===== src/rtl/aidc_lite_collect_pkg.sv =====
// ---------------------------------------------------------------------------
// aidc_lite_collect_pkg
// Shared types and defaults for the AIDC-Lite decompression write collector.
//   state_e         : collector FSM state (IDLE / RUN / DRAIN / DONE)
//   DEF_*           : default parameter values for the collector top
//   rr_next()       : round-robin successor of a channel index
// ---------------------------------------------------------------------------
package aidc_lite_collect_pkg;

    typedef enum logic [1:0] {
        ST_IDLE  = 2'd0,
        ST_RUN   = 2'd1,
        ST_DRAIN = 2'd2,
        ST_DONE  = 2'd3
    } state_e;

    localparam int DEF_NUM_CH     = 2;
    localparam int DEF_DATA_WIDTH = 64;
    localparam int DEF_ADDR_WIDTH = 4;
    localparam int DEF_FIFO_DEPTH = 2;

    // Next round-robin position after granting channel 'cur' out of 'n'.
    function automatic int rr_next(input int cur, input int n);
        int nxt;
        if (cur >= n - 1) begin
            nxt = 0;
        end else begin
            nxt = cur + 1;
        end
        return nxt;
    endfunction

endpackage


===== src/rtl/aidc_lite_ch_fifo.sv =====
// ---------------------------------------------------------------------------
// aidc_lite_ch_fifo
// Per-channel beat FIFO holding {addr, data} words from one decoder.
//   clk, rst      : clock, asynchronous active-high reset
//   flush_i       : empties the FIFO (wins over a same-cycle push/pop)
//   push_i        : write push_data_i (ignored when full)
//   pop_i         : drop head entry (ignored when empty)
//   pop_data_o    : current head entry (valid when !empty_o)
//   empty_o/full_o: occupancy flags, derived from registered pointers
// ---------------------------------------------------------------------------
module aidc_lite_ch_fifo #(
    parameter int WIDTH = 68,
    parameter int DEPTH = 2
) (
    input  logic             clk,
    input  logic             rst,
    input  logic             flush_i,
    input  logic             push_i,
    input  logic [WIDTH-1:0] push_data_i,
    input  logic             pop_i,
    output logic [WIDTH-1:0] pop_data_o,
    output logic             empty_o,
    output logic             full_o
);

    localparam int PW = $clog2(DEPTH);
    localparam logic [PW:0] PTR_ONE = {{PW{1'b0}}, 1'b1};

    // Pointers carry one extra wrap bit so full and empty are distinguishable.
    logic [PW:0]      wr_ptr_q, wr_ptr_d;
    logic [PW:0]      rd_ptr_q, rd_ptr_d;
    logic [WIDTH-1:0] mem_q [DEPTH];
    logic             do_push_s;
    logic             do_pop_s;

    // Occupancy flags and next-pointer computation.
    always_comb begin
        empty_o   = (wr_ptr_q == rd_ptr_q);
        full_o    = (wr_ptr_q[PW] != rd_ptr_q[PW]) &&
                    (wr_ptr_q[PW-1:0] == rd_ptr_q[PW-1:0]);
        do_push_s = push_i && !full_o && !flush_i;
        do_pop_s  = pop_i && !empty_o && !flush_i;
        if (flush_i) begin
            wr_ptr_d = {(PW+1){1'b0}};
            rd_ptr_d = {(PW+1){1'b0}};
        end else begin
            wr_ptr_d = do_push_s ? (wr_ptr_q + PTR_ONE) : wr_ptr_q;
            rd_ptr_d = do_pop_s  ? (rd_ptr_q + PTR_ONE) : rd_ptr_q;
        end
        pop_data_o = mem_q[rd_ptr_q[PW-1:0]];
    end

    // Pointer registers.
    always_ff @(posedge clk or posedge rst) begin
        if (rst) begin
            wr_ptr_q <= {(PW+1){1'b0}};
            rd_ptr_q <= {(PW+1){1'b0}};
        end else begin
            wr_ptr_q <= wr_ptr_d;
            rd_ptr_q <= rd_ptr_d;
        end
    end

    // Storage; contents are meaningless while empty, so no reset is needed.
    always_ff @(posedge clk) begin
        if (do_push_s) begin
            mem_q[wr_ptr_q[PW-1:0]] <= push_data_i;
        end
    end

endmodule


===== src/rtl/aidc_lite_decomp_collector.sv =====
// ---------------------------------------------------------------------------
// aidc_lite_decomp_collector
// Collects decoder writes through per-channel FIFOs and a round-robin
// arbiter into one line buffer, tracks per-entry valid bits, aggregates done
// pulses under a participation mask and flags overwrite/protocol errors.
//   start_i/ch_mask_i         : begin a block (also aborts a running one)
//   ch_valid_i/ch_ready_o     : per-channel handshake, ch_addr_i/ch_data_i packed
//   ch_done_i                 : per-channel end-of-block pulse
//   raddr_i -> rdata_o/rvalid_o : registered, read-first buffer read port
//   done_o                    : level, block complete and drained
//   err_o                     : sticky (overwrite or beat from unmasked channel)
//   fill_cnt_o                : distinct entries written since start
// ---------------------------------------------------------------------------
module aidc_lite_decomp_collector
    import aidc_lite_collect_pkg::*;
#(
    parameter int NUM_CH     = DEF_NUM_CH,
    parameter int DATA_WIDTH = DEF_DATA_WIDTH,
    parameter int ADDR_WIDTH = DEF_ADDR_WIDTH,
    parameter int FIFO_DEPTH = DEF_FIFO_DEPTH
) (
    input  logic                           clk,
    input  logic                           rst,
    input  logic                           start_i,
    input  logic [NUM_CH-1:0]              ch_mask_i,
    input  logic [NUM_CH-1:0]              ch_valid_i,
    output logic [NUM_CH-1:0]              ch_ready_o,
    input  logic [NUM_CH*ADDR_WIDTH-1:0]   ch_addr_i,
    input  logic [NUM_CH*DATA_WIDTH-1:0]   ch_data_i,
    input  logic [NUM_CH-1:0]              ch_done_i,
    input  logic [ADDR_WIDTH-1:0]          raddr_i,
    output logic [DATA_WIDTH-1:0]          rdata_o,
    output logic                           rvalid_o,
    output logic                           done_o,
    output logic                           err_o,
    output logic [ADDR_WIDTH:0]            fill_cnt_o
);

    localparam int DEPTH = 1 << ADDR_WIDTH;
    localparam int FW    = DATA_WIDTH + ADDR_WIDTH;
    localparam int PTR_W = (NUM_CH > 1) ? $clog2(NUM_CH) : 1;
    localparam logic [ADDR_WIDTH:0] FILL_ONE = {{ADDR_WIDTH{1'b0}}, 1'b1};

    state_e                  state_q, state_d;
    logic [NUM_CH-1:0]       mask_q, mask_d;
    logic [NUM_CH-1:0]       done_seen_q, done_seen_d;
    logic [PTR_W-1:0]        rr_ptr_q, rr_ptr_d;
    logic [DEPTH-1:0]        valid_q, valid_d;
    logic                    err_q, err_d;
    logic [ADDR_WIDTH:0]     fill_q, fill_d;
    logic                    done_q;
    logic [DATA_WIDTH-1:0]   rdata_q;
    logic                    rvalid_q;
    logic [DATA_WIDTH-1:0]   buf_mem [DEPTH];

    logic [NUM_CH-1:0]       ch_ready_s;
    logic [NUM_CH-1:0]       accept_s;
    logic [NUM_CH-1:0]       fifo_push_s;
    logic [NUM_CH-1:0]       fifo_pop_s;
    logic [NUM_CH-1:0]       fifo_empty_s;
    logic [NUM_CH-1:0]       fifo_full_s;
    logic [FW-1:0]           fifo_dout_s [NUM_CH];
    logic                    stray_s;
    logic                    grant_valid_s;
    logic [PTR_W-1:0]        grant_idx_s;
    logic                    pop_en_s;
    logic [FW-1:0]           wr_word_s;
    logic [ADDR_WIDTH-1:0]   wr_addr_s;
    logic [DATA_WIDTH-1:0]   wr_data_s;

    for (genvar g = 0; g < NUM_CH; g++) begin : g_fifo
        aidc_lite_ch_fifo #(
            .WIDTH (FW),
            .DEPTH (FIFO_DEPTH)
        ) u_fifo (
            .clk         (clk),
            .rst         (rst),
            .flush_i     (start_i),
            .push_i      (fifo_push_s[g]),
            .push_data_i ({ch_addr_i[g*ADDR_WIDTH +: ADDR_WIDTH],
                           ch_data_i[g*DATA_WIDTH +: DATA_WIDTH]}),
            .pop_i       (fifo_pop_s[g]),
            .pop_data_o  (fifo_dout_s[g]),
            .empty_o     (fifo_empty_s[g]),
            .full_o      (fifo_full_s[g])
        );
    end

    // Handshake: only RUN accepts. Unmasked channels are accepted but never
    // pushed, so their FIFO stays empty and they keep ready high.
    always_comb begin
        if (state_q == ST_RUN) begin
            ch_ready_s = ~fifo_full_s;
        end else begin
            ch_ready_s = {NUM_CH{1'b0}};
        end
        accept_s    = ch_valid_i & ch_ready_s;
        fifo_push_s = accept_s & mask_q;
        stray_s     = |(accept_s & ~mask_q);
    end

    // Round-robin arbiter: first non-empty FIFO at or after rr_ptr_q.
    // No pop in a start cycle, since the FIFOs are being flushed.
    always_comb begin
        int idx;
        grant_valid_s = 1'b0;
        grant_idx_s   = rr_ptr_q;
        for (int i = 0; i < NUM_CH; i++) begin
            idx = int'(rr_ptr_q) + i;
            if (idx >= NUM_CH) begin
                idx = idx - NUM_CH;
            end else begin
                idx = idx;
            end
            if (!grant_valid_s && !fifo_empty_s[idx]) begin
                grant_valid_s = 1'b1;
                grant_idx_s   = PTR_W'(idx);
            end else begin
                grant_valid_s = grant_valid_s;
            end
        end
        pop_en_s = grant_valid_s && !start_i;
        for (int k = 0; k < NUM_CH; k++) begin
            fifo_pop_s[k] = pop_en_s && (grant_idx_s == PTR_W'(k));
        end
        wr_word_s = fifo_dout_s[grant_idx_s];
        wr_addr_s = wr_word_s[FW-1 -: ADDR_WIDTH];
        wr_data_s = wr_word_s[DATA_WIDTH-1:0];
        if (pop_en_s) begin
            rr_ptr_d = PTR_W'(rr_next(int'(grant_idx_s), NUM_CH));
        end else begin
            rr_ptr_d = rr_ptr_q;
        end
    end

    // FSM, valid bitmap, error and fill-count next-state logic.
    always_comb begin
        state_d     = state_q;
        mask_d      = mask_q;
        done_seen_d = done_seen_q;
        valid_d     = valid_q;
        err_d       = err_q;
        fill_d      = fill_q;
        if (start_i) begin
            state_d     = ST_RUN;
            mask_d      = ch_mask_i;
            done_seen_d = {NUM_CH{1'b0}};
            valid_d     = {DEPTH{1'b0}};
            err_d       = 1'b0;
            fill_d      = {(ADDR_WIDTH+1){1'b0}};
        end else begin
            if (pop_en_s) begin
                valid_d[wr_addr_s] = 1'b1;
                if (valid_q[wr_addr_s]) begin
                    err_d = 1'b1;
                end else begin
                    fill_d = fill_q + FILL_ONE;
                end
            end else begin
                fill_d = fill_q;
            end
            if (stray_s) begin
                err_d = 1'b1;
            end else begin
                err_d = err_d;
            end
            case (state_q)
                ST_RUN: begin
                    done_seen_d = done_seen_q | ch_done_i;
                    // Evaluated on the registered done set, so an empty mask
                    // leaves RUN at the end of its first cycle.
                    if ((done_seen_q & mask_q) == mask_q) begin
                        state_d = ST_DRAIN;
                    end else begin
                        state_d = ST_RUN;
                    end
                end
                ST_DRAIN: begin
                    if (&fifo_empty_s) begin
                        state_d = ST_DONE;
                    end else begin
                        state_d = ST_DRAIN;
                    end
                end
                ST_IDLE:  state_d = ST_IDLE;
                ST_DONE:  state_d = ST_DONE;
                default:  state_d = ST_IDLE;
            endcase
        end
    end

    // Control state, status outputs and registered read port.
    always_ff @(posedge clk or posedge rst) begin
        if (rst) begin
            state_q     <= ST_IDLE;
            mask_q      <= {NUM_CH{1'b0}};
            done_seen_q <= {NUM_CH{1'b0}};
            rr_ptr_q    <= {PTR_W{1'b0}};
            valid_q     <= {DEPTH{1'b0}};
            err_q       <= 1'b0;
            fill_q      <= {(ADDR_WIDTH+1){1'b0}};
            done_q      <= 1'b0;
            rdata_q     <= {DATA_WIDTH{1'b0}};
            rvalid_q    <= 1'b0;
        end else begin
            state_q     <= state_d;
            mask_q      <= mask_d;
            done_seen_q <= done_seen_d;
            rr_ptr_q    <= rr_ptr_d;
            valid_q     <= valid_d;
            err_q       <= err_d;
            fill_q      <= fill_d;
            done_q      <= (state_d == ST_DONE);
            // Old array/bitmap values are sampled, giving read-first behaviour.
            rdata_q     <= buf_mem[raddr_i];
            rvalid_q    <= valid_q[raddr_i];
        end
    end

    // Line buffer; stale contents are masked by the valid bitmap.
    always_ff @(posedge clk) begin
        if (pop_en_s) begin
            buf_mem[wr_addr_s] <= wr_data_s;
        end
    end

    assign ch_ready_o = ch_ready_s;
    assign rdata_o    = rdata_q;
    assign rvalid_o   = rvalid_q;
    assign done_o     = done_q;
    assign err_o      = err_q;
    assign fill_cnt_o = fill_q;

endmodule

===== config.mk =====
export PLATFORM = asap7
export DESIGN_NAME = aidc_lite_decomp_collector
export DESIGN_NICKNAME = d
export VERILOG_FILES = /design/src/rtl/aidc_lite_collect_pkg.sv /design/src/rtl/aidc_lite_ch_fifo.sv /design/src/rtl/aidc_lite_decomp_collector.sv
export SDC_FILE = /design/constraint.sdc
export NUM_CORES = 1
export LEC_CHECK = 0
export ABC_AREA = 1
export BUFFER_PORTS_ARGS = -buffer_cell BUFx2_ASAP7_75t_R
export CAP_MARGIN = 40
export CORE_AREA = 1 1 41.1 41.3
export CORNER = TC
export DETAILED_ROUTE_END_ITERATION = 8
export DIE_AREA = 0 0 42.1 42.3
export HOLD_SLACK_MARGIN = 2.0
export PLACE_DENSITY = 0.82
export SLEW_MARGIN = 30
export SYNTH_ARGS = -nofsm -noshare
export SYNTH_HDL_FRONTEND = slang
export SYNTH_HIERARCHICAL = 1
export SYNTH_MINIMUM_KEEP_SIZE = 0
export SYNTH_SLANG_ARGS = --single-unit

===== constraint.sdc =====
# times in ps, capacitances in fF
create_clock -name clk -period 545 [get_ports clk]
set_input_delay 27.25 -clock clk [delete_from_list [all_inputs] [get_ports clk]]
set_output_delay 27.25 -clock clk [all_outputs]
set_load 0.5 [all_outputs]

# After elaboration in Yosys (flattened, before gate mapping)
# Memory sizes are Yosys's and may differ from the RTL's. A register that Yosys moved wholly into a read port is not among the register bits.
# Index checks and enable logic that the tools add are counted.
[classes]
n_eq_ne = 12
div_mod_pow = 0
mul = 0
shift = 0
bitwise_logic = 10
n_reduce_logical = 34
addsub = 9
n_mux = 52
magnitude_cmp = 9
[ops]
columns = ["op", "n"]
rows = [
  ["68-bit 2-to-1 mux", 3],
  ["32-bit by 3-bit less-than comparator with 1-bit output, second input constant", 2],
  ["32-bit 2-to-1 mux", 2],
  ["16-bit 2-to-1 mux", 2],
  ["2-bit 2-to-1 mux", 13],
  ["1-bit 2-to-1 mux", 25],
  ["16-bit OR", 1],
  ["1-bit logical AND", 15],
  ["5-bit 2-to-1 mux", 3],
  ["2-bit nonzero test", 6],
  ["4-bit by 5-bit less-than comparator with 1-bit output, second input constant", 2],
  ["2-bit by 1-bit adder with 2-bit output, second input constant", 4],
  ["2-bit AND", 4],
  ["1-bit binary-select mux with 4-bit select", 2],
  ["2-bit one-hot mux with 4 select lines", 1],
  ["2-bit == test", 3],
  ["2-bit == test, second input constant", 3],
  ["1-bit zero test", 6],
  ["2-bit AND reduction", 3],
  ["3-bit nonzero test", 2],
  ["5-bit by 1-bit adder with 5-bit output, second input constant", 1],
  ["1-bit demux with 4-bit select", 1],
  ["2-bit greater-or-equal comparator, second input constant", 2],
  ["4-bit by 1-bit greater-or-equal comparator with 1-bit output, second input constant", 1],
  ["16 further kinds", 19],
]
[word_totals]
reg_bits = 39
latchBits = 0
n_memories = 3
word_cells = 142
output_inout_bits = 74
ram_bits = 1296
inputBits = 149
rom_bits = 0
[mem_list]
columns = ["name", "words", "word_bits", "read_ports", "rd_ports_with_merged_regs", "write_ports", "line", "source"]
rows = [
  ["buf_mem", 16, 64, 1, 1, 1, "aidc_lite_decomp_collector.sv:54", "logic [DATA_WIDTH-1:0] buf_mem [DEPTH];"],
  ["g_fifo[0].u_fifo.mem_q", 2, 68, 1, 0, 1, "aidc_lite_ch_fifo.sv:32", "logic [WIDTH-1:0] mem_q [DEPTH];"],
  ["g_fifo[1].u_fifo.mem_q", 2, 68, 1, 0, 1, "aidc_lite_ch_fifo.sv:32", ""],
]

# Logic depth before layout (Yosys ltp)
# Gate-level depths: netlist of the first run.
[logic_depth]
ltp_word = 20
mapped_depth = 16
depth_no_buf = 14

# Modules after synthesis
# The synthesis of the first run kept the hierarchy.
[modules_own_cells]
columns = ["mod", "area_each_um2", "seq_area_each_um2", "instances", "cells_each"]
rows = [
  ["aidc_lite_decomp_collector", 770.611, 334.611, 1, 5663],
  ["aidc_lite_ch_fifo", 118.419, 41.174, 2, 928],
]

# Worst setup path before layout of the first run
# Ideal clock, no wire load.
[synth_timing]
kind = "reg-to-reg"
startpoint = "register g_fifo[1].u_fifo.rd_ptr_q[0]"
endpoint = "memory buf_mem[14][31] in the netlist's numbering"
setup_ps = 21.6
t_arrival_ps = 448.3
path_buffers = 7
path_stages_with_launch = 17
path_slack_ps = 75.1
period_less_slack_ps = 469.9
cell_sequence = "DFFASRHQNx1 BUFx2 BUFx2 BUFx2 NOR2x1 AO21x1 INVx1 OAI21x1 BUFx2 NAND2x1 AND3x1 BUFx3 AND2x2 INVx1 BUFx6f BUFx12f OAI21x1"
[synth_lines]
columns = ["element", "line", "source"]
rows = [
  ["start, declared", "aidc_lite_ch_fifo.sv:31", "logic [PW:0] rd_ptr_q, rd_ptr_d;"],
  ["start signal, assigned", "aidc_lite_ch_fifo.sv:57", "rd_ptr_q <= {(PW+1){1'b0}};"],
  ["start signal, assigned", "aidc_lite_ch_fifo.sv:60", "rd_ptr_q <= rd_ptr_d;"],
  ["end, declared", "aidc_lite_decomp_collector.sv:54", ""],
]

==> results of run 1 <==
area by class of cell:
cell class | count | area, µm²
Multi-Input combinational cell | 4914 | 507.8
Fill cell | 6864 | 493.5
Sequential cell | 1399 | 417.0
Timing Repair Buffer | 1377 | 116.8
Clock buffer | 114 | 28.68
Inverter | 420 | 19.39
Tap cell | 371 | 10.82
Tie cell | 103 | 4.505
Clock inverter | 22 | 2.697
kinds of logic after synthesis:
logic type,count (synthesis),synth area share
flops,1399,0.4139
simple gates,1070,0.1143
compound gates,3834,0.3879
buf+inv,1203,0.08216
other cells,3,0.0001302
xor+xnor,10,0.001621
cells in the final DEF (no fill, tap or decap), types with 11 or more instances in the layout:
master       instances
AO32x1              62
DFFASRHQNx1        103
OR3x1              183
BUFx24              11
AOI21x1            399
NAND2x1            324
OA21x2              42
NAND3x1            286
DFFHQNx1          1296
BUFx2             1109
AND3x1              48
AND2x2              16
INVx3               30
BUFx6f             108
BUFx16f             71
BUFx4f              12
NOR2x1             197
BUFx8               11
TIEHIx1            103
BUFx10              23
BUFx3              140
AO21x1            1916
INVx1              393
OAI21x1           1410
registers in the layout (all words and copies together), names as in the netlist:
signal	count
buf_mem	1024
g_fifo.u_fifo/mem_q	272
rdata_o	64
valid_q	16
fill_cnt_o	5
g_fifo.u_fifo/rd_ptr_q	4
g_fifo.u_fifo/wr_ptr_q	4
done_seen_q	2
mask_q	2
state_q	2
done_o	1
err_o	1
rr_ptr_q	1
rvalid_o	1
power by group:
part / internal, µW / switching [µW]
sequential: 5250 / 711
combinational: 2160 / 3470
clock: 1110 / 1110
total: 8520 / 5290
path summary, 6_finish.rpt:
check                                                      endpoint  depth (start not counted)
setup / recovery                           buf_mem[8][30]$_DFFE_PP_                         11
hold / removal              g_fifo[0].u_fifo/mem_q[1][15]$_DFFE_PP_                          7
setup reg to reg                           buf_mem[8][30]$_DFFE_PP_                         11
hold reg to reg             g_fifo[0].u_fifo/mem_q[0][20]$_DFFE_PP_                          3
max in group asynchronous                     rdata_o[29]$_DFF_PP0_                          8
min in group asynchronous  g_fifo[0].u_fifo/rd_ptr_q[1]$_DFFE_PP0P_                          8
what timing repair did:
action | CTS | global route
setup endpoints to repair | 0 | 277
hold endpoints to repair | 353 | 0
hold buffers | 879 | 0
gates resized for setup | 0 | 5
setup buffers | 0 | 16
metal layers:
metal,GRT usage,share of wire,wire length (µm),vias to the layer above
M6,0.0001045,0.00011,3,12
M4,0.03808,0.16,4162,584
M5,0.02812,0.024,626,12
M2,0.4036,0.31,8276,42200
M3,0.3514,0.50,13270,7445
M1,-,-,-,27330
M7,0.001789,0.0011,29,-
stage by stage:
stage               std cells  utilization  cell area [µm²]  power [µW]
floorplan                7619            -             1012       10630
global placement         7665       0.6272             1004       11180
detailed placement       7672       0.6285             1006       11290
CTS                      8687       0.6881             1102       13560
global route             8720       0.6918             1108       14120
finish                   8720       0.6918             1108       13810
worst min-delay path, cell delays in order:
cell,delay (ps)
BUFx2,15
BUFx2,18
BUFx2,18
BUFx2,18
BUFx2,21
NAND3x1,17
NAND2x1,10
==> qor.csv, run 1 <==
stage;metric;value;unit
setup_path;sum of buffers and inverters on the critical path;4;
power;Cell Pwr Density;12470;nW/µm²
clocking;worst skew pair latency;115;ps
placed_design;GPL Wtd Cong;0.5857;
yosys;post-synthesis register bit count;1399;
power;Pleak;0.9172;µW
yosys;ranking of synthesized cells by area;DFFHQNx1 (38%), AO21x1 (17%), OAI21x1 (16%);
setup_path;ordered cell list for the critical path;BUFx6f > NOR2x1 > AO21x1 > INVx1 > NAND3x1 > NAND2x1 > AND3x1 > BUFx24 > BUFx24 > AO21x1 > OAI21x1;
drt;post-route ant nets;0;
setup_path;Worst Path Arrival;642;ps
sta;post-route clock period utilization;1.002;
drt;Avg WL per Cell;3.024;µm
setup_path;worst reg-to-reg setup slack;-1;ps
yosys;Avg Cell Area, Syn;0.1340;µm²
global_route;Total Routing Usage GR;0.1687;
sta;Tmin final;546.1;ps
yosys;Syn Inst Count;7519;
placed_design;I/O Buffers;222;
sta;Fin Setup TNS;-1.077;ps
yosys;post-synthesis cell area;1007;µm²
clocking;clock slew at reported path FFs;23;ps
drt;iteration-0 DRC count of the detailed router;2029;
sta;Worst-Margin Slew;258.7;ps
run;total of max-cap violations;0;
placed_design;post-DP HPWL;14090;µm
drt;drt pass-1 iters;6;
floorplanning;total die area;1781;µm²
sta;count of pins over their slew limit;0;
placed_design;DP Worst Slack;20.82;ps
global_route;largest net degree at the start of global routing;163;
yosys;top cells by count, synth;AO21x1 (1,916), OAI21x1 (1,410), DFFHQNx1 (1,296);
clocking;clock sink count;1399;
yosys;Seq/Total Area, Yosys;0.4139;
sta;setup ws final;-1.077;ps
yosys;top cell type's share of synthesized area;0.3751;
sta;RSZ-0062 raised after global routing;false;
sta;Worst Hold Slack;12.58;ps
worst_hold_path;hold wc startpoint;ch_data_i[15];
setup_path;startpoint types;flop;
sta;Layout Skew;15.97;ps
clocking;total CTS buffers;75;
sta;relative slew slack;0.1915;
clocking;CTS Buffer Depth;3;
layout;Layout area overhead;9.947;%
floorplanning;width of the die;42.10;µm
yosys;Synth Flop Type;DFFHQNx1;
setup_path;crit-path max FO;104;
floorplanning;core area;1601;µm²
sta;Setup violations, final;1;
yosys;Synth async-reset ratio;0.07362;
layout;# diodes;0;
drt;Via density;8.897;
yosys;most common cell in the synthesized netlist;AO21x1;
floorplanning;die height;42.30;µm
yosys;cell taking the most area after synthesis;DFFHQNx1;
sta;Hold Fails Final Rpt;0;
yosys;synth unique cells;34;
setup_path;critical path required time;641;ps
setup_path;Crit-path slowest cell;DFFASRHQNx1;
floorplanning;io pins;223;
yosys;synth warn;34;
sta;Max Fclk;1831;MHz
floorplanning;cell row count;148;
setup_path;crit end category;flop;
clocking;TritonCTS clock tree;built;
drt;Detailed Route WL;26370;µm
clocking;H-tree depth;3;
setup_path;CP top delay family;buffers and inverters;
drt;via count;77580;
drt;# DRC;0;
worst_hold_path;Min-Delay Path Class;in -> reg;
setup_path;slowest cell delay on critical path;67;ps
floorplanning;Initial Util;0.6292;
setup_path;Critical path origin;g_fifo[0].u_fifo/rd_ptr_q[0]$_DFFE_PP0P_;
power;VDD IR-drop max;5044;µV
global_route;vias in the first global route;68780;
global_route;first-pass GRT wire length;38850;µm
status;failing checks;negative setup slack;
clocking;clk root buf;BUFx8;
status;outcome;complete, but fails checks;
layout;share of layout cells above drive strength 1;0.1938;
setup_path;r2r startpoint;g_fifo[0].u_fifo/rd_ptr_q[0]$_DFFE_PP0P_;
layout;Final nets;8439;
global_route;total global routing overflow;0;
setup_path;Setup CP Type;reg -> reg;
Power figures use the tool's default switching activity.
==> run 2, diff against run 1 <==
--- a/config.mk
+++ b/config.mk
@@ -5,15 +5,14 @@
 export SDC_FILE = /design/constraint.sdc
 export NUM_CORES = 1
 export LEC_CHECK = 0
-export ABC_AREA = 1
 export BUFFER_PORTS_ARGS = -buffer_cell BUFx2_ASAP7_75t_R
 export CAP_MARGIN = 40
-export CORE_AREA = 1 1 41.1 41.3
+export CORE_AREA = 1 1 40.2 40.4
 export CORNER = TC
 export DETAILED_ROUTE_END_ITERATION = 8
-export DIE_AREA = 0 0 42.1 42.3
+export DIE_AREA = 0 0 41.2 41.4
 export HOLD_SLACK_MARGIN = 2.0
-export PLACE_DENSITY = 0.82
+export PLACE_DENSITY = 0.81
 export SLEW_MARGIN = 30
 export SYNTH_ARGS = -nofsm -noshare
 export SYNTH_HDL_FRONTEND = slang
==> qor.csv, run 2 <==
stage;metric;value;unit;change
floorplanning;total die area;1706;µm²;-4.2%
clocking;TritonCTS clock tree;built;;
sta;post-route clock period utilization;0.9996;;-0.002418
yosys;top cell type's share of synthesized area;0.3994;;+0.02429
clocking;CTS Buffer Depth;3;;unchanged
setup_path;slowest cell delay on critical path;77;ps;+10 ps
floorplanning;core area;1533;µm²;-4.3%
clocking;clock slew at reported path FFs;18;ps;-5 ps
setup_path;r2r startpoint;g_fifo[1].u_fifo/rd_ptr_q[0]$_DFFE_PP0P_;;
clocking;H-tree depth;3;;unchanged
placed_design;DP Worst Slack;43.66;ps;+22.84 ps
power;Total Power;16590;µW;+20%
drt;M4 wire length;2976;µm;-28%
layout;largest reg by FF count;buf_mem;;
drt;Via density;8.079;;-9.2%
drt;M3 wire length;10390;µm;-22%
global_route;total global routing overflow;0;;unchanged
layout;share of layout cells above drive strength 1;0.3898;;+0.1960
floorplanning;Initial Util;0.6173;;-0.01189
placed_design;post-DP HPWL;12190;µm;-13%
drt;Detailed Route WL;21580;µm;-18%
sta;setup ws final;0.2406;ps;+1.318 ps
power;VDD IR-drop max;6604;µV;+31%
status;outcome;complete, no violations;;
power;Cell Pwr Density;16000;nW/µm²;+28%
setup_path;ordered cell list for the critical path;XNOR2x2 > AND2x2 > INVx2 > MAJx2 > OR2x2 > OA21x2 > OR3x1 > OR3x1 > BUFx10 > NAND2x1 > OA21x2;;
setup_path;R2R cell count;11;;unchanged
yosys;Synth Flop Type;DFFHQNx1;;
power;sequential share of power;0.420;;-0.012
setup_path;critical path required time;634;ps;-7 ps
sta;Fin Setup TNS;0;ps;+1.077 ps
clocking;total CTS buffers;73;;-2.7%
floorplanning;width of the die;41.20;µm;-2.1%
layout;most common library cell in the layout ignoring fill and taps;NAND2x1;;
floorplanning;die height;41.40;µm;-2.1%
floorplanning;io pins;223;;unchanged
power;sw power;5763;µW;+9.0%
sta;relative slew slack;0.1896;;-0.001888
worst_hold_path;worst hold endpoint;rdata_o[11]$_DFF_PP0_;;
sta;Layout Skew;15.47;ps;-0.4983 ps
global_route;first-pass GRT wire length;32820;µm;-16%
drt;WL M2;7758;µm;-6.3%
setup_path;worst reg-to-reg setup slack;0.2;ps;about the same
drt;Avg WL per Cell;2.546;µm;-16%
drt;iteration-0 DRC count of the detailed router;1958;;-3.5%
placed_design;GPL Wtd Cong;0.5704;;-2.6%
setup_path;Worst R2R End;buf_mem[1][2]$_DFFE_PP_;;
worst_hold_path;Min-Delay Path Class;in -> reg;;
worst_hold_path;Min-Delay Path Depth;2;;-5
yosys;top cells by count, synth;NAND2x1 (1,625), DFFHQNx1 (1,296), OA21x2 (1,235);;
drt;# DRC;0;;unchanged
global_route;vias in the first global route;60340;;-12%
power;combinational power share;0.446;;+0.039
yosys;post-synthesis cell area;946.2;µm²;-6.1%
global_route;largest net degree at the start of global routing;172;;+5.5%
drt;post-route ant nets;0;;unchanged
sta;count of pins over their slew limit;0;;unchanged
yosys;post-synthesis register bit count;1399;;unchanged
yosys;Avg Cell Area, Syn;0.1278;µm²;-4.6%
yosys;synth unique cells;33;;-2.9%
setup_path;Worst Path Arrival;633;ps;-8 ps
yosys;Synth async-reset ratio;0.07362;;unchanged
layout;Final nets;8208;;-2.7%
yosys;cell taking the most area after synthesis;DFFHQNx1;;
yosys;synth warn;34;;unchanged
layout;final non-filler cell total;8477;;-2.8%
setup_path;crit-path max FO;51;;-51%
yosys;Seq/Total Area, Yosys;0.4407;;+0.02680
sta;Tmin final;544.8;ps;-1.318 ps
drt;via count;68480;;-12%
power;Pleak;0.8537;µW;-6.9%
floorplanning;cell row count;145;;-2.0%
power;clock share of power;0.134;;-0.027
setup_path;crit end category;flop;;
sta;RSZ-0062 raised after global routing;false;;
layout;max FFs per register;1024;;unchanged
sta;Worst-Margin Slew;259.3;ps;+0.6040 ps
sta;Hold Fails Final Rpt;0;;unchanged
clocking;worst skew pair latency;111;ps;-4 ps
placed_design;Inst Count DP;7617;;-0.72%
global_route;Total Routing Usage GR;0.1467;;-0.02201
sta;Setup violations, final;0;;-1
drt;drt pass-1 iters;4;;-2
layout;Fillers;7002;;+2.0%
clocking;clock sink count;1399;;unchanged
power;Switching Share;0.3474;;-0.03545
clocking;clk root buf;BUFx8;;
worst_hold_path;hold wc startpoint;raddr_i[2];;
setup_path;Setup CP Type;reg -> reg;;
yosys;most common cell in the synthesized netlist;NAND2x1;;
sta;Max Fclk;1836;MHz;+0.24%
setup_path;startpoint types;flop;;
yosys;ranking of synthesized cells by area;DFFHQNx1 (40%), NAND2x1 (15%), OA21x2 (13%);;
yosys;Syn Inst Count;7402;;-1.6%
power;Internal;10830;µW;+27%
placed_design;I/O Buffers;222;;unchanged
setup_path;Crit-path slowest cell;DFFASRHQNx1;;
layout;# diodes;0;;unchanged
run;total of max-cap violations;0;;unchanged
layout;most frequent cells in the layout;NAND2x1 (1,623), DFFHQNx1 (1,296), OA21x2 (1,235);;
layout;Layout area overhead;9.575;%;
run 2: cell count changes after synthesis, sizes merged, moves of 66 or more:
cell,change
AOI21,-260
OA211,+465
AND2,+75
BUF,-140
INV,+275
OR2,+66
NOR2,-192
OAI21,-1328
NAND3,-286
AO21,-1377
OA21,+1193
NAND2,+1306
AND3,+164
run 2: repair_timing:
action / CTS / global route
endpoints found under the setup margin: 0 / 11
setup buffers: 0 / 1
resized for setup: 0 / 2
hold buffers: 717 / 0
endpoints found under the hold margin: 376 / 0
run 2: stage by stage:
step / hold WS, ps / utilization / instance area, µm²
after floorplan: 14.70 / - / 950.6
after global placement: 43.77 / 0.6184 / 947.9
after detailed placement: 43.82 / 0.6184 / 947.9
after CTS: 2.355 / 0.6731 / 1032
after global routing: 2.859 / 0.6764 / 1037
final: 10.41 / 0.6764 / 1037
run 2: worst max-delay path by stage:
| stage | cells past startpoint | startpoint | to |
|---|---|---|---|
| after global routing | 11 | g_fifo[1].u_fifo/rd_ptr_q[0]$_DFFE_PP0P_ | buf_mem[1][27]$_DFFE_PP_ |
| after detailed placement | 11 | g_fifo[1].u_fifo/wr_ptr_q[1]$_DFFE_PP0P_ | buf_mem[2][11]$_DFFE_PP_ |
| after global placement | 11 | g_fifo[1].u_fifo/wr_ptr_q[1]$_DFFE_PP0P_ | buf_mem[2][12]$_DFFE_PP_ |
| after CTS | 11 | g_fifo[1].u_fifo/rd_ptr_q[0]$_DFFE_PP0P_ | buf_mem[2][11]$_DFFE_PP_ |
| final | 11 | g_fifo[1].u_fifo/rd_ptr_q[0]$_DFFE_PP0P_ | buf_mem[1][2]$_DFFE_PP_ |
| after floorplan | 14 | g_fifo[1].u_fifo/rd_ptr_q[0]$_DFFE_PP0P_ | buf_mem[12][22]$_DFFE_PP_ |
run 2: kinds of logic (layout without fill, tap and decap cells):
group	after synthesis	in the layout	synth area share
AO/OA/AOI/OAI	2468	2468	0.2694
AND/OR/NAND/NOR	2183	2183	0.2029
other	3	103	0.0001387
buffers and inverters	1338	1950	0.08500
XOR/XNOR	9	9	0.001572
flip-flops	1399	1399	0.4407
adder cells (fa/ha/maj)	2	2	0.0002774
run 2: power groups by stage:
stage          Combinational [µW]  Clock, µW  Sequential (µW)
3_5_place_dp                 7000          0             7060
3_3_place_gp                 6920          0             7040
6_report                     7400       2220             6970
2_1_floorplan                6230          0             6950
5_1_grt                      7720       2300             7050
4_1_cts                      7260       2220             6950
run 2: layout make-up:
| class | count | area (µm²) | share of cell area |
|---|---|---|---|
| clock buffers | 119 | 30.21 | 0.02914 |
| well taps | 363 | 10.59 | 0.01021 |
| inverters | 695 | 30.60 | 0.02952 |
| repair buffers | 1125 | 93.82 | 0.09049 |
| multi-input cells | 4662 | 448.8 | 0.4329 |
| tie cells | 103 | 4.505 | 0.004345 |
| flip-flops and latches | 1399 | 417.0 | 0.4022 |
| clock inverters | 11 | 1.312 | 0.001266 |
run 2: worst max-delay path, delay by kind of cell, from the launching register on:
family,cells,cell delay (ps)
and+or+nand+nor,5,195
DFF,1,77
buffers and inverters,2,49
adders and majority gates,1,41
xor gates and xnor gates,1,38
AOI/OAI and AO/OA,2,53
run 2: metal layers:
layer  part of all wire   GRT usage
M2                 0.36      0.3609
M3                 0.48      0.2939
M4                 0.14     0.03773
M5                0.020     0.02355
M6              0.00028  0.00007235
M7              0.00060   0.0008113
==> run 3, diff against run 2 <==
--- a/config.mk
+++ b/config.mk
@@ -7,12 +7,12 @@
 export LEC_CHECK = 0
 export BUFFER_PORTS_ARGS = -buffer_cell BUFx2_ASAP7_75t_R
 export CAP_MARGIN = 40
-export CORE_AREA = 1 1 40.2 40.4
+export CORE_AREA = 1 1 43 43.2
 export CORNER = TC
 export DETAILED_ROUTE_END_ITERATION = 8
-export DIE_AREA = 0 0 41.2 41.4
+export DIE_AREA = 0 0 44 44.2
 export HOLD_SLACK_MARGIN = 2.0
-export PLACE_DENSITY = 0.81
+export PLACE_DENSITY = 0.73
 export SLEW_MARGIN = 30
 export SYNTH_ARGS = -nofsm -noshare
 export SYNTH_HDL_FRONTEND = slang
==> qor.csv, run 3 (same netlist as run 2, synthesis figures left out) <==
stage;metric;value;unit;change
power;Pleak;0.8542;µW;about the same
drt;Detailed Route WL;21130;µm;-2.1%
sta;relative slew slack;0.2028;;+0.01320
global_route;Total Routing Usage GR;0.1264;;-0.02033
layout;most common library cell in the layout ignoring fill and taps;NAND2x1;;
drt;Via density;7.890;;-2.3%
run;total of max-cap violations;0;;unchanged
global_route;M3 Use GR;0.2515;;-0.04245
global_route;M4 GRT Util;0.02421;;-0.01353
setup_path;startpoint types;flop;;
global_route;vias in the first global route;59200;;-1.9%
drt;post-route ant nets;0;;unchanged
setup_path;critical path required time;632;ps;-2 ps
layout;largest reg by FF count;buf_mem;;
layout;cell area after layout;1038;µm²;about the same
setup_path;Setup CP Type;reg -> reg;;
floorplanning;Initial Util;0.5354;;-0.08193
drt;drt pass-1 iters;4;;unchanged
setup_path;crit-path max FO;60;;+18%
layout;Final nets;8217;;+0.11%
placed_design;GPL Wtd Cong;0.5647;;-1.0%
clocking;CTS Buffer Depth;3;;unchanged
global_route;total global routing overflow;0;;unchanged
worst_hold_path;Min-Delay Path Class;in -> reg;;
layout;most frequent cells in the layout;NAND2x1 (1,625), DFFHQNx1 (1,296), OA21x2 (1,235);;
floorplanning;core area;1767;µm²;+15%
sta;Fin Setup TNS;0;ps;unchanged
sta;Hold Fails Final Rpt;0;;unchanged
drt;# DRC;0;;unchanged
global_route;first-pass GRT wire length;32220;µm;-1.8%
layout;FF+latch area;417.0;µm²;unchanged
sta;Max Fclk;1906;MHz;+3.8%
global_route;largest net degree at the start of global routing;114;;-34%
placed_design;I/O Buffers;222;;unchanged
floorplanning;cell row count;156;;+7.6%
drt;Avg WL per Cell;2.480;µm;-2.6%
clocking;TritonCTS clock tree;built;;
status;outcome;complete, no violations;;
drt;via count;67220;;-1.9%
power;Cell Pwr Density;15960;nW/µm²;-0.25%
clocking;Post-CTS Hold Fix Bufs;718;;+0.14%
clocking;post-CTS setup buffer count;0;;unchanged
setup_path;Worst Path Arrival;611;ps;-22 ps
layout;Layout area overhead;9.665;%;about the same
layout;share of layout cells above drive strength 1;0.3906;;+0.0008049
layout;# diodes;0;;unchanged
placed_design;post-DP HPWL;12350;µm;+1.3%
clocking;Resize count post-CTS;0;;unchanged
clocking;total CTS buffers;75;;+2.7%
sta;Layout Skew;13.03;ps;-2.443 ps
drt;iteration-0 DRC count of the detailed router;1530;;-22%
clocking;H-tree depth;3;;unchanged
clocking;clock sink count;1399;;unchanged
layout;max FFs per register;1024;;unchanged
placed_design;total placed instance area;951.0;µm²;+0.33%
clocking;worst skew pair latency;110;ps;about the same
layout;Fillers;8349;;+19%
placed_design;DP Worst Slack;45.60;ps;+1.942 ps
power;VDD IR-drop max;7509;µV;+14%
global_route;M2 GRT Util;0.3269;;-0.03401
floorplanning;total die area;1945;µm²;+14%
clocking;clock slew at reported path FFs;17;ps;about the same
sta;post-route clock period utilization;0.9625;;-0.03705
sta;Tmin final;524.6;ps;-20.19 ps
layout;multi-input logic area;448.7;µm²;about the same
floorplanning;die height;44.20;µm;+6.8%
sta;Worst-Margin Slew;255.1;ps;-4.225 ps
clocking;clk root buf;BUFx8;;
sta;Setup violations, final;0;;unchanged
sta;RSZ-0062 raised after global routing;false;;
setup_path;crit end category;flop;;
global_route;busiest grt layer;M2;;
floorplanning;width of the die;44;µm;+6.8%
sta;setup ws final;20.43;ps;+20.19 ps
sta;count of pins over their slew limit;0;;unchanged
floorplanning;io pins;223;;unchanged
## run 3: cell count changes in the layout (fill, tap and decap cells not counted), sizes merged
cell     change
BUF          +8
INV          +4
CKINVDC      +2
## run 3: worst max-delay path, cell delays in order (launching register included)
cell,delay [ps]
DFFASRHQNx1,77
XNOR2x2,42
AND2x2,27
INVx1,19
MAJx2,53
OAI21x1,33
OR3x1,46
OR3x1,41
BUFx10,32
NAND2x1,36
OA21x2,27
## run 3: final timing paths
check / endpoint / slack (ps) / depth (start not counted) / startpoint
min in group asynchronous: g_fifo[0].u_fifo/wr_ptr_q[0]$_DFFE_PP0P_ / 32 / 8 / rst
worst max register to register: buf_mem[7][30]$_DFFE_PP_ / 20 / 10 / g_fifo[0].u_fifo/wr_ptr_q[1]$_DFFE_PP0P_
worst max-delay path: buf_mem[7][30]$_DFFE_PP_ / 20 / 10 / g_fifo[0].u_fifo/wr_ptr_q[1]$_DFFE_PP0P_
worst min register to register: valid_q[10]$_DFFE_PP0P_ / 60 / 1 / valid_q[10]$_DFFE_PP0P_
worst min-delay path: rdata_o[12]$_DFF_PP0_ / 14 / 5 / raddr_i[2]
max in group asynchronous: rdata_o[28]$_DFF_PP0_ / 369 / 8 / rst
## run 3: metrics by stage
step                        util  cells  total power [µW]  hold WS (ps)
after floorplan                -   7502             13180         14.70
after global placement    0.5381   7659             13980         44.44
after detailed placement  0.5381   7659             14050         43.94
after CTS                 0.5862   8514             16460         2.398
after global routing      0.5871   8519             17070         7.990
final                     0.5871   8519             16560         13.75
## run 3: per-layer routing
layer,part of all wire,up-vias,wire length (µm)
M7,0,-,0
M6,0.000047,0,1
M5,0.012,2,253
M4,0.12,259,2430
M3,0.47,4211,9972
M2,0.40,37260,8469
M1,-,25490,-
## run 3: power breakdown
part	internal, µW	leakage (µW)	switching, µW	total (µW)
clock	1170	0.0486	1080	2250
combinational	3850	0.492	3520	7370
sequential	5830	0.314	1120	6940
total	10800	0.854	5720	16600
## run 3: layout make-up
| type | count | area share |
|---|---|---|
| Timing Repair Buffer | 1132 | 0.08948 |
| Tie cell | 103 | 0.004342 |
| Inverter | 695 | 0.02949 |
| Clock inverter | 17 | 0.002206 |
| Clock buffer | 120 | 0.02925 |
| Sequential cell | 1399 | 0.4018 |
| Multi-Input combinational cell | 4662 | 0.4324 |
| Tap cell | 391 | 0.01099 |
